[src/rtl/ps_frame_loader_if.sv]
// Bundles the PS word strobe side and the frame-RAM write side of the loader.
interface ps_frame_loader_if #(
  parameter int DATA_W = 24,
  parameter int ADDR_W = 9
);
  logic              en;
  logic [DATA_W-1:0] voltage_data;
  logic [ADDR_W-1:0] phi_number;
  logic              ready;
  logic              ram_wr_clk;
  logic              ram_wr_en;
  logic [ADDR_W:0]   ram_wr_addr;
  logic [DATA_W-1:0] ram_wr_data;

  modport master (
    output en, voltage_data, phi_number,
    input  ready, ram_wr_clk, ram_wr_en, ram_wr_addr, ram_wr_data
  );

  modport slave (
    input  en, voltage_data, phi_number,
    output ready, ram_wr_clk, ram_wr_en, ram_wr_addr, ram_wr_data
  );
endinterface

[src/rtl/ps_frame_loader.sv]
// Collects one frame of PS voltage words into a double-buffered RAM and swaps
// banks when the frame is complete; an over-long idle gap aborts the frame.
module ps_frame_loader #(
  parameter int DATA_W = 24,
  parameter int ADDR_W = 9,
  parameter int N_ELEM = 480,
  parameter int TMO_W  = 16
) (
  input  logic              clk,
  input  logic              rst,
  ps_frame_loader_if.slave  bus,
  input  logic [TMO_W-1:0]  timeout_limit,
  input  logic              err_clr,
  output logic              send,
  output logic              rd_bank,
  output logic              busy,
  output logic [ADDR_W:0]   words_loaded,
  output logic              err_range,
  output logic              err_timeout
);

  typedef enum logic [1:0] {IDLE, LOAD, DONE, ABORT} state_t;

  localparam logic [ADDR_W:0] N_LAST = (ADDR_W+1)'(N_ELEM);

  state_t             state;
  logic               wr_bank;
  logic               ready_reg;
  logic [TMO_W-1:0]   gap;
  logic [TMO_W-1:0]   gap_inc;
  logic [ADDR_W:0]    wl_inc;
  logic               in_range;
  logic               accept;
  logic               oor;

  // Widened compare so N_ELEM = 2^ADDR_W still works.
  assign in_range = {1'b0, bus.phi_number} < N_LAST;
  assign accept   = bus.en && ready_reg && in_range;
  assign oor      = bus.en && ready_reg && !in_range;
  assign gap_inc  = gap + TMO_W'(1);
  assign wl_inc   = words_loaded + (ADDR_W+1)'(1);

  assign bus.ready      = ready_reg;
  assign bus.ram_wr_clk = clk;

  always_ff @(posedge clk or posedge rst) begin
    if (rst) begin
      state           <= IDLE;
      wr_bank         <= 1'b0;
      rd_bank         <= 1'b1;
      ready_reg       <= 1'b1;
      busy            <= 1'b0;
      send            <= 1'b0;
      gap             <= '0;
      words_loaded    <= '0;
      err_range       <= 1'b0;
      err_timeout     <= 1'b0;
      bus.ram_wr_en   <= 1'b0;
      bus.ram_wr_addr <= '0;
      bus.ram_wr_data <= '0;
    end else begin
      bus.ram_wr_en <= 1'b0;
      send          <= 1'b0;

      if (accept) begin
        bus.ram_wr_en   <= 1'b1;
        bus.ram_wr_addr <= {wr_bank, bus.phi_number};
        bus.ram_wr_data <= bus.voltage_data;
      end

      // A set event in the same cycle as err_clr takes priority.
      if (oor)
        err_range <= 1'b1;
      else if (err_clr)
        err_range <= 1'b0;

      if (state == ABORT)
        err_timeout <= 1'b1;
      else if (err_clr)
        err_timeout <= 1'b0;

      case (state)
        IDLE: begin
          gap <= '0;
          if (accept) begin
            words_loaded <= (ADDR_W+1)'(1);
            if (N_ELEM == 1) begin
              state     <= DONE;
              ready_reg <= 1'b0;
            end else begin
              state <= LOAD;
              busy  <= 1'b1;
            end
          end
        end

        LOAD: begin
          if (accept)
            words_loaded <= wl_inc;
          if (accept && wl_inc == N_LAST) begin
            state     <= DONE;
            ready_reg <= 1'b0;
            busy      <= 1'b0;
            gap       <= '0;
          end else if (bus.en) begin
            gap <= '0;
          end else if (timeout_limit != '0 && gap_inc >= timeout_limit) begin
            state     <= ABORT;
            ready_reg <= 1'b0;
            busy      <= 1'b0;
            gap       <= '0;
          end else begin
            gap <= gap_inc;
          end
        end

        DONE: begin
          send         <= 1'b1;
          rd_bank      <= wr_bank;
          wr_bank      <= ~wr_bank;
          words_loaded <= '0;
          state        <= IDLE;
          ready_reg    <= 1'b1;
        end

        ABORT: begin
          words_loaded <= '0;
          state        <= IDLE;
          ready_reg    <= 1'b1;
        end

        default: begin
          state     <= IDLE;
          ready_reg <= 1'b1;
          busy      <= 1'b0;
        end
      endcase
    end
  end

endmodule
[src/flat_wrapper.sv]
// flat-port wrapper written by rule: the top's interface ports become plain ports
module ps_frame_loader_flat 
#(
  parameter int DATA_W = 24,
  parameter int ADDR_W = 9,
  parameter int N_ELEM = 480,
  parameter int TMO_W  = 16
)
  (clk, rst, timeout_limit, err_clr, send, rd_bank, busy, words_loaded, err_range, err_timeout, bus_en, bus_voltage_data, bus_phi_number, bus_ready, bus_ram_wr_clk, bus_ram_wr_en, bus_ram_wr_addr, bus_ram_wr_data);
  ps_frame_loader_if #(.DATA_W(DATA_W), .ADDR_W(ADDR_W)) bus_i ();
  input  logic clk;
  input  logic rst;
  input  logic [TMO_W-1:0] timeout_limit;
  input  logic err_clr;
  output logic send;
  output logic rd_bank;
  output logic busy;
  output logic [ADDR_W:0] words_loaded;
  output logic err_range;
  output logic err_timeout;
  input wire logic [$bits(bus_i.en)-1:0] bus_en;
  input wire logic [$bits(bus_i.voltage_data)-1:0] bus_voltage_data;
  input wire logic [$bits(bus_i.phi_number)-1:0] bus_phi_number;
  output wire logic [$bits(bus_i.ready)-1:0] bus_ready;
  output wire logic [$bits(bus_i.ram_wr_clk)-1:0] bus_ram_wr_clk;
  output wire logic [$bits(bus_i.ram_wr_en)-1:0] bus_ram_wr_en;
  output wire logic [$bits(bus_i.ram_wr_addr)-1:0] bus_ram_wr_addr;
  output wire logic [$bits(bus_i.ram_wr_data)-1:0] bus_ram_wr_data;
  assign bus_i.en = bus_en;
  assign bus_i.voltage_data = bus_voltage_data;
  assign bus_i.phi_number = bus_phi_number;
  assign bus_ready = bus_i.ready;
  assign bus_ram_wr_clk = bus_i.ram_wr_clk;
  assign bus_ram_wr_en = bus_i.ram_wr_en;
  assign bus_ram_wr_addr = bus_i.ram_wr_addr;
  assign bus_ram_wr_data = bus_i.ram_wr_data;
  ps_frame_loader #(.DATA_W(DATA_W), .ADDR_W(ADDR_W), .N_ELEM(N_ELEM), .TMO_W(TMO_W)) u_core (.clk(clk), .rst(rst), .bus(bus_i), .timeout_limit(timeout_limit), .err_clr(err_clr), .send(send), .rd_bank(rd_bank), .busy(busy), .words_loaded(words_loaded), .err_range(err_range), .err_timeout(err_timeout));
endmodule
[config.mk]
export PLATFORM = asap7
export DESIGN_NAME = ps_frame_loader_flat
export DESIGN_NICKNAME = d
export VERILOG_FILES = /design/src/rtl/ps_frame_loader_if.sv /design/src/rtl/ps_frame_loader.sv /design/src/flat_wrapper.sv
export SDC_FILE = /design/constraint.sdc
export NUM_CORES = 1
export LEC_CHECK = 0
export ABC_AREA = 0
export BUFFER_PORTS_ARGS = -buffer_cell BUFx2_ASAP7_75t_R
export CAP_MARGIN = 20
export CORE_MARGIN = 1.2
export CORE_UTILIZATION = 50
export CORNER = WC
export DETAILED_ROUTE_END_ITERATION = 8
export PLACE_DENSITY = 0.8
export RECOVER_POWER = 25
export SYNTH_ARGS = -nofsm -noshare
export SYNTH_HDL_FRONTEND = slang
export SYNTH_SLANG_ARGS = --single-unit
export TNS_END_PERCENT = 5
[constraint.sdc]
# times in ps, capacitances in fF
create_clock -name clk -period 714 [get_ports clk]
set_clock_uncertainty 15 [all_clocks]
set_input_delay 142.8 -clock clk [delete_from_list [all_inputs] [get_ports clk]]
set_output_delay 142.8 -clock clk [all_outputs]
set_load 10 [all_outputs]
==> results.yml, run 1 <==
worst_setup_path:
  critPathKind: "reg -> reg"
  cp-end-kind: "flop"
  path_cells: "OR4x1 -> BUFx3 -> BUFx3 -> OR2x2 -> OA31x2 -> AO31x2 -> AO21x1 -> AO32x1 -> OAI21x1 -> AND5x1"
  cp_top_family: "compound AO/OA/AOI/OAI gates"
  crit_path_max_incr_delay_ps: 99
  slowest_stage: "DFFASRHQNx1"
  start_kind: "flop"
  crit_buf_inv: 2
  cpMostUsedCell: "BUFx3"
  required_ps: 760
  cp.arrival_ps: 748
  crit_fanout: 10
timing:
  finalHoldViolations: 0
  max_slew.worst_pin.slew_ps: 560
  post-route-period-util_pct: 98.4
  maxSlewViolCount: 42
  setup_viol: 0
  slew_headroom_pct: -74.9
  rsz0062_at_grt: "false"
  fin_setup_tns_ps: 0
  setup_ws_ps: 11.6
  min_period_ps: 702
  fmax_ghz: 1.42
clock_tree:
  path_clk_slew_ps: 37
  cts_tree: "built"
  clock_path_buffers: 2
  cts_buffers: 9
  post_cts_resized: 0
  hold_buffers: 0
  htree_levels: 3
  cts_setup_buffers: 0
  cts-root-buf: "BUFx4"
  clk_latency_ps: 92
die:
  rows: 41
  die-area_sq_um: 191
  core_area_sq_um: 126
  ioPinCount: 105
  dieWidth_microns: 13.8
  start_util_pct: 52.0
  die_h_microns: 13.8
detailed_routing:
  vias_per_cell: 7.04
  wl_microns: 1430
  final_antenna_net_count: 0
  drc: 0
  dr.pass1.iters: 4
  initialDrtViolationCount: 148
  vias: 5186
  post_drt_wl_per_cell_microns: 1.94
run_status:
  status: "finished with violations"
  violations: "slew limit"
synthesis:
  synth-compound-area-share_pct: 23.2
  syn-cell-area_sq_um: 65.3
  synthXorXnorAreaFrac_pct: 2.21
  syn_inst: 490
  ys_warn_count: 1
  ys_dominant_reg_cell: "DFFASRHQNx1"
  async_reset_ff_share_pct: 100
  synth_area_per_cell_sq_um: 0.133
  yosysUniqueCellTypes: 37
  synth_comb_area_leader: "compound AO/OA/AOI/OAI gates"
  synth-seq-cells: 70
  seq_area_frac_synth_pct: 40.6
  yosys.area_share.simple_pct: 22.2
  yosys.area_share.adder_pct: 0.402
power:
  p_clk_share_pct: 55.9
  p_sw_uw: 47.1
  power_leakage_nw: 914
  peakVddDrop_v: 0.000911
  combPwrFrac_pct: 9.5
  pwr-share-seq_pct: 34.6
  p_per_area_nw_per_um2: 1840
  p_int_uw: 96.3
  p_sw_share_pct: 32.6
hold_path:
  min_path_type: "in -> reg"
finish:
  finalCoreUtilization_pct: 62.3
  diodes: 0
  layout_commonest_cell: "BUFx2"
  largest_reg_flops: 24
  layout_common_cells: "123 x BUFx2, 80 x INVx1, 70 x DFFASRHQNx1, 70 x TIEHIx1, 60 x OR3x1"
  final_nets: 703
  drive_gt1_share_pct: 38.0
  syn_to_final_growth_pct: 19.8
  largestRegisters: "u_core.bus.ram_wr_data: 24 flops, u_core.gap: 16 flops"
  max_flop_register: "u_core.bus.ram_wr_data"
global_route:
  grt-ovfl-total: 0
  grt_pass1_wl_microns: 2280
  grt_max_degree: 42
  grtUsageTotal_pct: 9.03
  grt_pass1_vias: 4658
run:
  drv_cap: 0
placement:
  post-place-ws_ps: 12.2
  place_congestion: 0.600
  io_buffers: 104
  hpwl_microns: 1080
kinds of logic (layout without fill, tap and decap cells):
family,after synthesis,in the layout
adder cells (fa/ha/maj),2,2
other,1,70
buffers and inverters,127,223
XOR/XNOR,9,9
AO/OA/AOI/OAI,125,125
flip-flops,70,70
AND/OR/NAND/NOR,156,156
cells in the mapped netlist, drive strengths merged, types with 8 or more instances:
cell	instances	area [sq um]
BUF	46	3.89
NOR2	15	1.31
AND3	8	0.700
INV	81	3.54
AO21	11	0.962
DFFASRHQN	70	26.5
NAND2	17	1.49
OR3	60	5.25
OR4	12	1.22
OR2	11	0.962
AO32	12	1.40
OAI21	20	2.33
AND2	13	1.14
OA21	47	4.80
worst paths after layout:
kind,slack [ps],depth (start not counted),from,endpoint
worst max-delay path,12,10,u_core.gap[3],u_core.gap[9]
max in group asynchronous,203,3,rst,u_core.bus.ram_wr_data[18]
worst min-delay path,68,2,bus_phi_number[7],u_core.bus.ram_wr_addr[7]
worst min register to register,75,1,u_core.words_loaded[4],u_core.words_loaded[4]
min in group asynchronous,180,2,rst,u_core.gap[8]
worst max register to register,12,10,u_core.gap[3],u_core.gap[9]
through the flow:
| step | power (mW) | hold WS (ps) | cell area (sq um) | instances |
|---|---|---|---|---|
| floorplan | 0.0660 | 71.2 | 68.4 | 559 |
| global placement | 0.0717 | 74.6 | 76.0 | 720 |
| detailed placement | 0.0718 | 76.0 | 76.0 | 720 |
| CTS | 0.145 | 67.0 | 78.1 | 736 |
| global route | 0.149 | 62.3 | 78.2 | 737 |
| finish | 0.144 | 68.1 | 78.2 | 737 |
worst register-to-register path, delay by kind of cell, from the launching register on:
family | cells | stage delay (ps)
buffers and inverters | 2 | 106
DFF | 1 | 99
AOI/OAI and AO/OA | 5 | 242
and+or+nand+nor | 3 | 210
power by group through the flow:
stage               registers, mW  logic [mW]  clock network, mW
global placement           0.0514      0.0135            0.00676
finish                     0.0499      0.0137             0.0807
global route               0.0498      0.0145             0.0844
detailed placement         0.0514      0.0136            0.00676
CTS                        0.0499      0.0136             0.0812
floorplan                  0.0515     0.00779            0.00676
cell type report:
type	count	area (sq um)
fillers	650	47.3
multi-input cells	292	31.3
flip-flops and latches	70	26.5
repair buffers	125	9.21
inverters	81	3.56
tie cells	70	3.06
well taps	82	2.39
clock buffers	15	1.95
clock inverters	2	0.204
routing by layer:
metal / routed length (microns) / vias to the layer above / track usage [%]
M1: - / 1927 / -
M2: 538 / 2776 / 22.0
M3: 665 / 419 / 17.2
M4: 171 / 64 / 2.11
M5: 57 / 0 / 3.07
M6: 0 / 0 / 0
M7: 0 / - / 0
(Power assumes the default switching activity.)
==> run 2, diff against run 1 <==
==> constraint.sdc (replaced) <==
# times in ps, capacitances in fF
create_clock -name clk -period 714 [get_ports clk]
set_clock_uncertainty 15 [all_clocks]
set_input_delay 71.4 -clock clk [delete_from_list [all_inputs] [get_ports clk]]
set_output_delay 71.4 -clock clk [all_outputs]
set_load 10 [all_outputs]
==> run 2 against run 1 <==
The run still ends with slew limit unresolved. Clock power down 20%. Fmax up 1.5%. Worst hold slack worse by 60 ps. Largest power group unchanged. Highest routed layer unchanged.
==> results.yml, run 2 (synthesized netlist as in run 1, its figures left out) <==
run_status:
  status: "finished with violations"
  violations: "slew limit"
global_route:
  m3_usage_pct: 18.3
  grtUsagem2_pct: 21.1
  grt_pass1_wl_microns: 2280
  busiest_layer: "M2"
  grt-ovfl-total: 0
  grtUsageTotal_pct: 9.11
  grtUsagem4_pct: 2.57
  grt_max_degree: 45
  grt_pass1_vias: 4754
timing:
  max_slew.worst_pin.slew_ps: 551
  min_period_ps: 692
  rsz0062_at_grt: "false"
  setup_ws_ps: 22.0
  fin_setup_tns_ps: 0
  post-route-period-util_pct: 96.9
  timing.hold.ws_ps: 7.73
  slew_headroom_pct: -72.1
  fmax_ghz: 1.45
  maxSlewViolCount: 43
  setup_viol: 0
  finalHoldViolations: 0
clock_tree:
  path_clk_slew_ps: 36
  htree_levels: 3
  clock_path_buffers: 2
  cts_tree: "built"
  clk_latency_ps: 92
  cts-root-buf: "BUFx4"
  cts_buffers: 9
power:
  power_leakage_nw: 900
  peakVddDrop_v: 0.000878
  p_per_area_nw_per_um2: 1650
placement:
  io_buffers: 104
  post-place-ws_ps: 30.0
  dp.cells: 719
  hpwl_microns: 1120
  place_congestion: 0.577
  place_area_sq_um: 76.0
detailed_routing:
  vias: 5214
  dr.pass1.iters: 4
  wl_microns: 1450
  post_drt_wl_per_cell_microns: 1.96
  initialDrtViolationCount: 178
  drc: 0
  vias_per_cell: 7.07
  final_antenna_net_count: 0
finish:
  layout_commonest_cell: "BUFx2"
  max_flop_register: "u_core.bus.ram_wr_data"
  fin_cells: 738
  fill_cells: 667
  drive_gt1_share_pct: 38.1
  diodes: 0
  final_nets: 705
  syn_to_final_growth_pct: 19.1
  final_area_sq_um: 77.8
  largestRegisters: "u_core.bus.ram_wr_data: 24 flops, u_core.gap: 16 flops"
  layout_common_cells: "127 x BUFx2, 80 x INVx1, 70 x DFFASRHQNx1, 70 x TIEHIx1, 60 x OR3x1"
  largest_reg_flops: 24
worst_setup_path:
  cp_top_family: "compound AO/OA/AOI/OAI gates"
  crit_fanout: 11
  cpMostUsedCell: "AND5x1"
  critPathKind: "reg -> reg"
  crit_path_max_incr_delay_ps: 99
  start_kind: "flop"
  required_ps: 762
  cp.arrival_ps: 740
  cp-end-kind: "flop"
  crit_buf_inv: 1
  path_cells: "OR3x1 -> BUFx2 -> NOR3x1 -> XNOR2x2 -> AND5x1 -> AND5x1 -> AO32x1 -> OAI21x1 -> OA211x2"
  slowest_stage: "DFFASRHQNx1"
die:
  die-area_sq_um: 191
  rows: 41
  start_util_pct: 52.0
  ioPinCount: 105
  core_area_sq_um: 126
  die_h_microns: 13.8
  dieWidth_microns: 13.8
run:
  drv_cap: 0
hold_path:
  min_path_type: "in -> reg"
run 2: cell count changes in the layout (fill, tap and decap cells not counted), sizes merged:
cell	change
INV	+3
BUF	-2
run 2: worst paths after layout:
kind / start / to / slack (ps) / cells past startpoint
worst max register to register: u_core.gap[6] / u_core.busy / 22 / 9
worst max-delay path: u_core.gap[6] / u_core.busy / 22 / 9
max in group asynchronous: rst / u_core.gap[12] / 281 / 3
worst min register to register: u_core.words_loaded[5] / u_core.words_loaded[5] / 75 / 1
min in group asynchronous: rst / u_core.bus.ram_wr_data[22] / 112 / 2
worst min-delay path: bus_en / u_core.err_range / 8 / 2
run 2: power by group:
part	internal [mW]	total [mW]	leakage (nW)	switching, mW
sequential	0.0498	0.0499	129	0
combinational	0.00544	0.0140	745	0.00782
clock	0.0260	0.0647	26.0	0.0386
total	0.0812	0.129	900	0.0464
run 2: repair_timing:
item / in CTS / in global routing
resized for setup: 0 / 0
hold buffers: 3 / 1
endpoints found under the hold margin: 3 / 2
setup buffers: 0 / 0
endpoints found under the setup margin: 0 / 0
run 2: layout make-up:
cell class / instances / area [sq um] / share of cell area, %
Inverter: 81 / 3.56 / 4.57
Tap cell: 82 / 2.39 / 3.07
Clock inverter: 5 / 0.394 / 0.506
Timing Repair Buffer: 127 / 9.33 / 12.0
Tie cell: 70 / 3.06 / 3.94
Sequential cell: 70 / 26.5 / 34.1
Clock buffer: 11 / 1.20 / 1.54
Multi-Input combinational cell: 292 / 31.3 / 40.3
run 2: worst reg2reg max path, delay by kind of cell (launching register included):
family | cells | stage delay [ps]
AOI/OAI and AO/OA | 3 | 222
and+or+nand+nor | 4 | 201
DFF | 1 | 99
xor gates and xnor gates | 1 | 69
buffers and inverters | 1 | 58
run 2: metrics by stage:
step	utilization (%)	total power, mW
floorplan	-	0.0660
finish	62.0	0.129
CTS	61.9	0.129
global placement	60.5	0.0716
detailed placement	60.5	0.0718
global route	62.0	0.134
run 2: layer usage:
layer	up-vias	wire length, microns
M1	1930	-
M2	2826	541
M3	402	697
M4	56	160
M5	0	51
M6	0	0
M7	-	0
==> run 3, diff against run 2 <==
Settings changed: REMOVE_ABC_BUFFERS from default to 1.
Clock period 714 ps to 600 ps, I/O delays scaled along.
==> run 3 against run 2 <==
The flow finishes with violations (slew limit, setup timing). Utilization grew 3.0 points. Worst setup slack lost 66 ps. Clock power grew 40%. Cell area grew 4.8%. Register-to-register slack lost 66 ps. Highest routed layer unchanged. Fmax grew 7.5%. Power grew 30%. Die area is the same. Critical path type unchanged. Combinational power grew 21%. First-iteration DRC count shrank 31%.
==> results.yml, run 3 (synthesized netlist as in run 1, its figures left out) <==
detailed_routing:
  drc: 0
  dr.pass1.iters: 4
  vias_per_cell: 7.06
  vias: 5482
  final_antenna_net_count: 0
  initialDrtViolationCount: 122
  post_drt_wl_per_cell_microns: 1.96
  wl_microns: 1530
global_route:
  grtUsageTotal_pct: 9.70
  grt_max_degree: 55
  grt-ovfl-total: 0
  grt_pass1_vias: 4979
  grt_pass1_wl_microns: 2410
placement:
  io_buffers: 104
  hpwl_microns: 1150
  post-place-ws_ps: -71.8
  place_congestion: 0.573
worst_setup_path:
  regToRegSetupSlack_ps: -44
  slowest_stage: "DFFASRHQNx1"
  cp.arrival_ps: 686
  start_kind: "flop"
  path_cells: "OR4x1 -> OR3x2 -> BUFx3 -> OA31x2 -> XOR2x2 -> AO31x2 -> AO32x2 -> BUFx6f -> OA21x2 -> OAI22x1"
  crit_buf_inv: 2
  cp_top_family: "compound AO/OA/AOI/OAI gates"
  cp-end-kind: "flop"
  critPathKind: "reg -> reg"
  crit_path_max_incr_delay_ps: 99
  crit_fanout: 6
  required_ps: 642
die:
  rows: 41
  die_h_microns: 13.8
  start_util_pct: 52.0
  die-area_sq_um: 191
  dieWidth_microns: 13.8
  core_area_sq_um: 126
  ioPinCount: 105
power:
  p_clk_share_pct: 54.4
  p_sw_share_pct: 31.5
  p_total_uw: 167
  p_int_uw: 113
  combPwrFrac_pct: 10.1
  peakVddDrop_v: 0.00100
  p_per_area_nw_per_um2: 2050
  pwr-share-seq_pct: 35.5
  p_sw_uw: 52.7
  power_leakage_nw: 994
clock_tree:
  cts_buffers: 9
  cts-root-buf: "BUFx4"
  clk_latency_ps: 93
  path_clk_slew_ps: 35
  clock_path_buffers: 2
  htree_levels: 3
  cts_tree: "built"
timing:
  timing.hold.ws_ps: 12.9
  fin_setup_tns_ps: -580
  fmax_ghz: 1.55
  min_period_ps: 644
  setup_viol: 19
  maxSlewViolCount: 55
  max_slew.worst_pin.slew_ps: 696
  post-route-period-util_pct: 107
  finalHoldViolations: 0
  setup_ws_ps: -43.7
  slew_headroom_pct: -117
  rsz0062_at_grt: "true"
finish:
  fill_cells: 634
  diodes: 0
  layout_commonest_cell: "BUFx2"
  layout_common_cells: "153 x BUFx2, 80 x INVx1, 70 x DFFASRHQNx1, 70 x TIEHIx1, 58 x OR3x1"
  largestRegisters: "u_core.bus.ram_wr_data: 24 flops, u_core.gap: 16 flops"
  finalCoreUtilization_pct: 64.9
  drive_gt1_share_pct: 42.2
  syn_to_final_growth_pct: 24.8
  final_nets: 743
  largest_reg_flops: 24
  max_flop_register: "u_core.bus.ram_wr_data"
hold_path:
  min_path_type: "in -> reg"
run_status:
  violations: "slew limit, setup timing"
  status: "finished with violations"
run:
  drv_cap: 0
[run 3: through the flow]
step,instance area (sq um),instances
floorplan,64.5,513
global placement,78.0,744
detailed placement,78.0,744
CTS,81.5,776
global route,81.5,777
finish,81.5,777
[run 3: path summary, 6_finish.rpt]
kind / start / endpoint / cells after the start
max: u_core.gap[0] / u_core.gap[10] / 10
min in group asynchronous: rst / u_core.bus.ram_wr_data[17] / 2
min: bus_voltage_data[23] / u_core.bus.ram_wr_data[23] / 3
max reg2reg: u_core.gap[0] / u_core.gap[10] / 10
min reg2reg: u_core.words_loaded[5] / u_core.words_loaded[5] / 1
max in group asynchronous: rst / u_core.err_range / 3
[run 3: worst reg2reg max path: cells and delay by family (launching register included)]
| kind | cells | stage delay [ps] |
|---|---|---|
| compound gates | 5 | 212 |
| xor+xnor | 1 | 43 |
| flops | 1 | 99 |
| simple gates | 2 | 164 |
| buf+inv | 2 | 75 |
[run 3: area by class of cell]
cell class / count / area, sq um / area share, %
multi-input combinational: 293 / 31.6 / 38.8
sequential: 70 / 26.5 / 32.5
timing repair buffer: 164 / 12.3 / 15.1
inverter: 81 / 3.56 / 4.36
tie: 70 / 3.06 / 3.76
tap: 82 / 2.39 / 2.93
clock buffer: 16 / 1.97 / 2.41
clock inverter: 1 / 0.0729 / 0.0894
[run 3: power groups by stage]
stage	clock network [mW]	registers [mW]	logic [mW]
after global placement	0.00804	0.0612	0.0161
after global routing	0.0954	0.0593	0.0179
after detailed placement	0.00804	0.0612	0.0163
final	0.0909	0.0594	0.0169
after CTS	0.0916	0.0594	0.0167
after floorplan	0	0.0612	0.00890
[run 3: timing repair]
item / 4_1_cts / 5_1_grt
hold buffers: 5 / 0
setup endpoints to repair: 19 / 19
setup buffers: 9 / 1
pin swaps: 16 / 3
resized for setup: 10 / 0
cloned: 2 / 0
hold endpoints to repair: 5 / 0
[run 3: metal layers]
layer	up-vias	GRT usage, %	routed length [microns]
M2	2938	22.7	542
M1	2008	-	-
M4	58	2.54	195
M3	478	19.1	733
M6	0	0	0
M7	-	0	0
M5	0	3.28	54
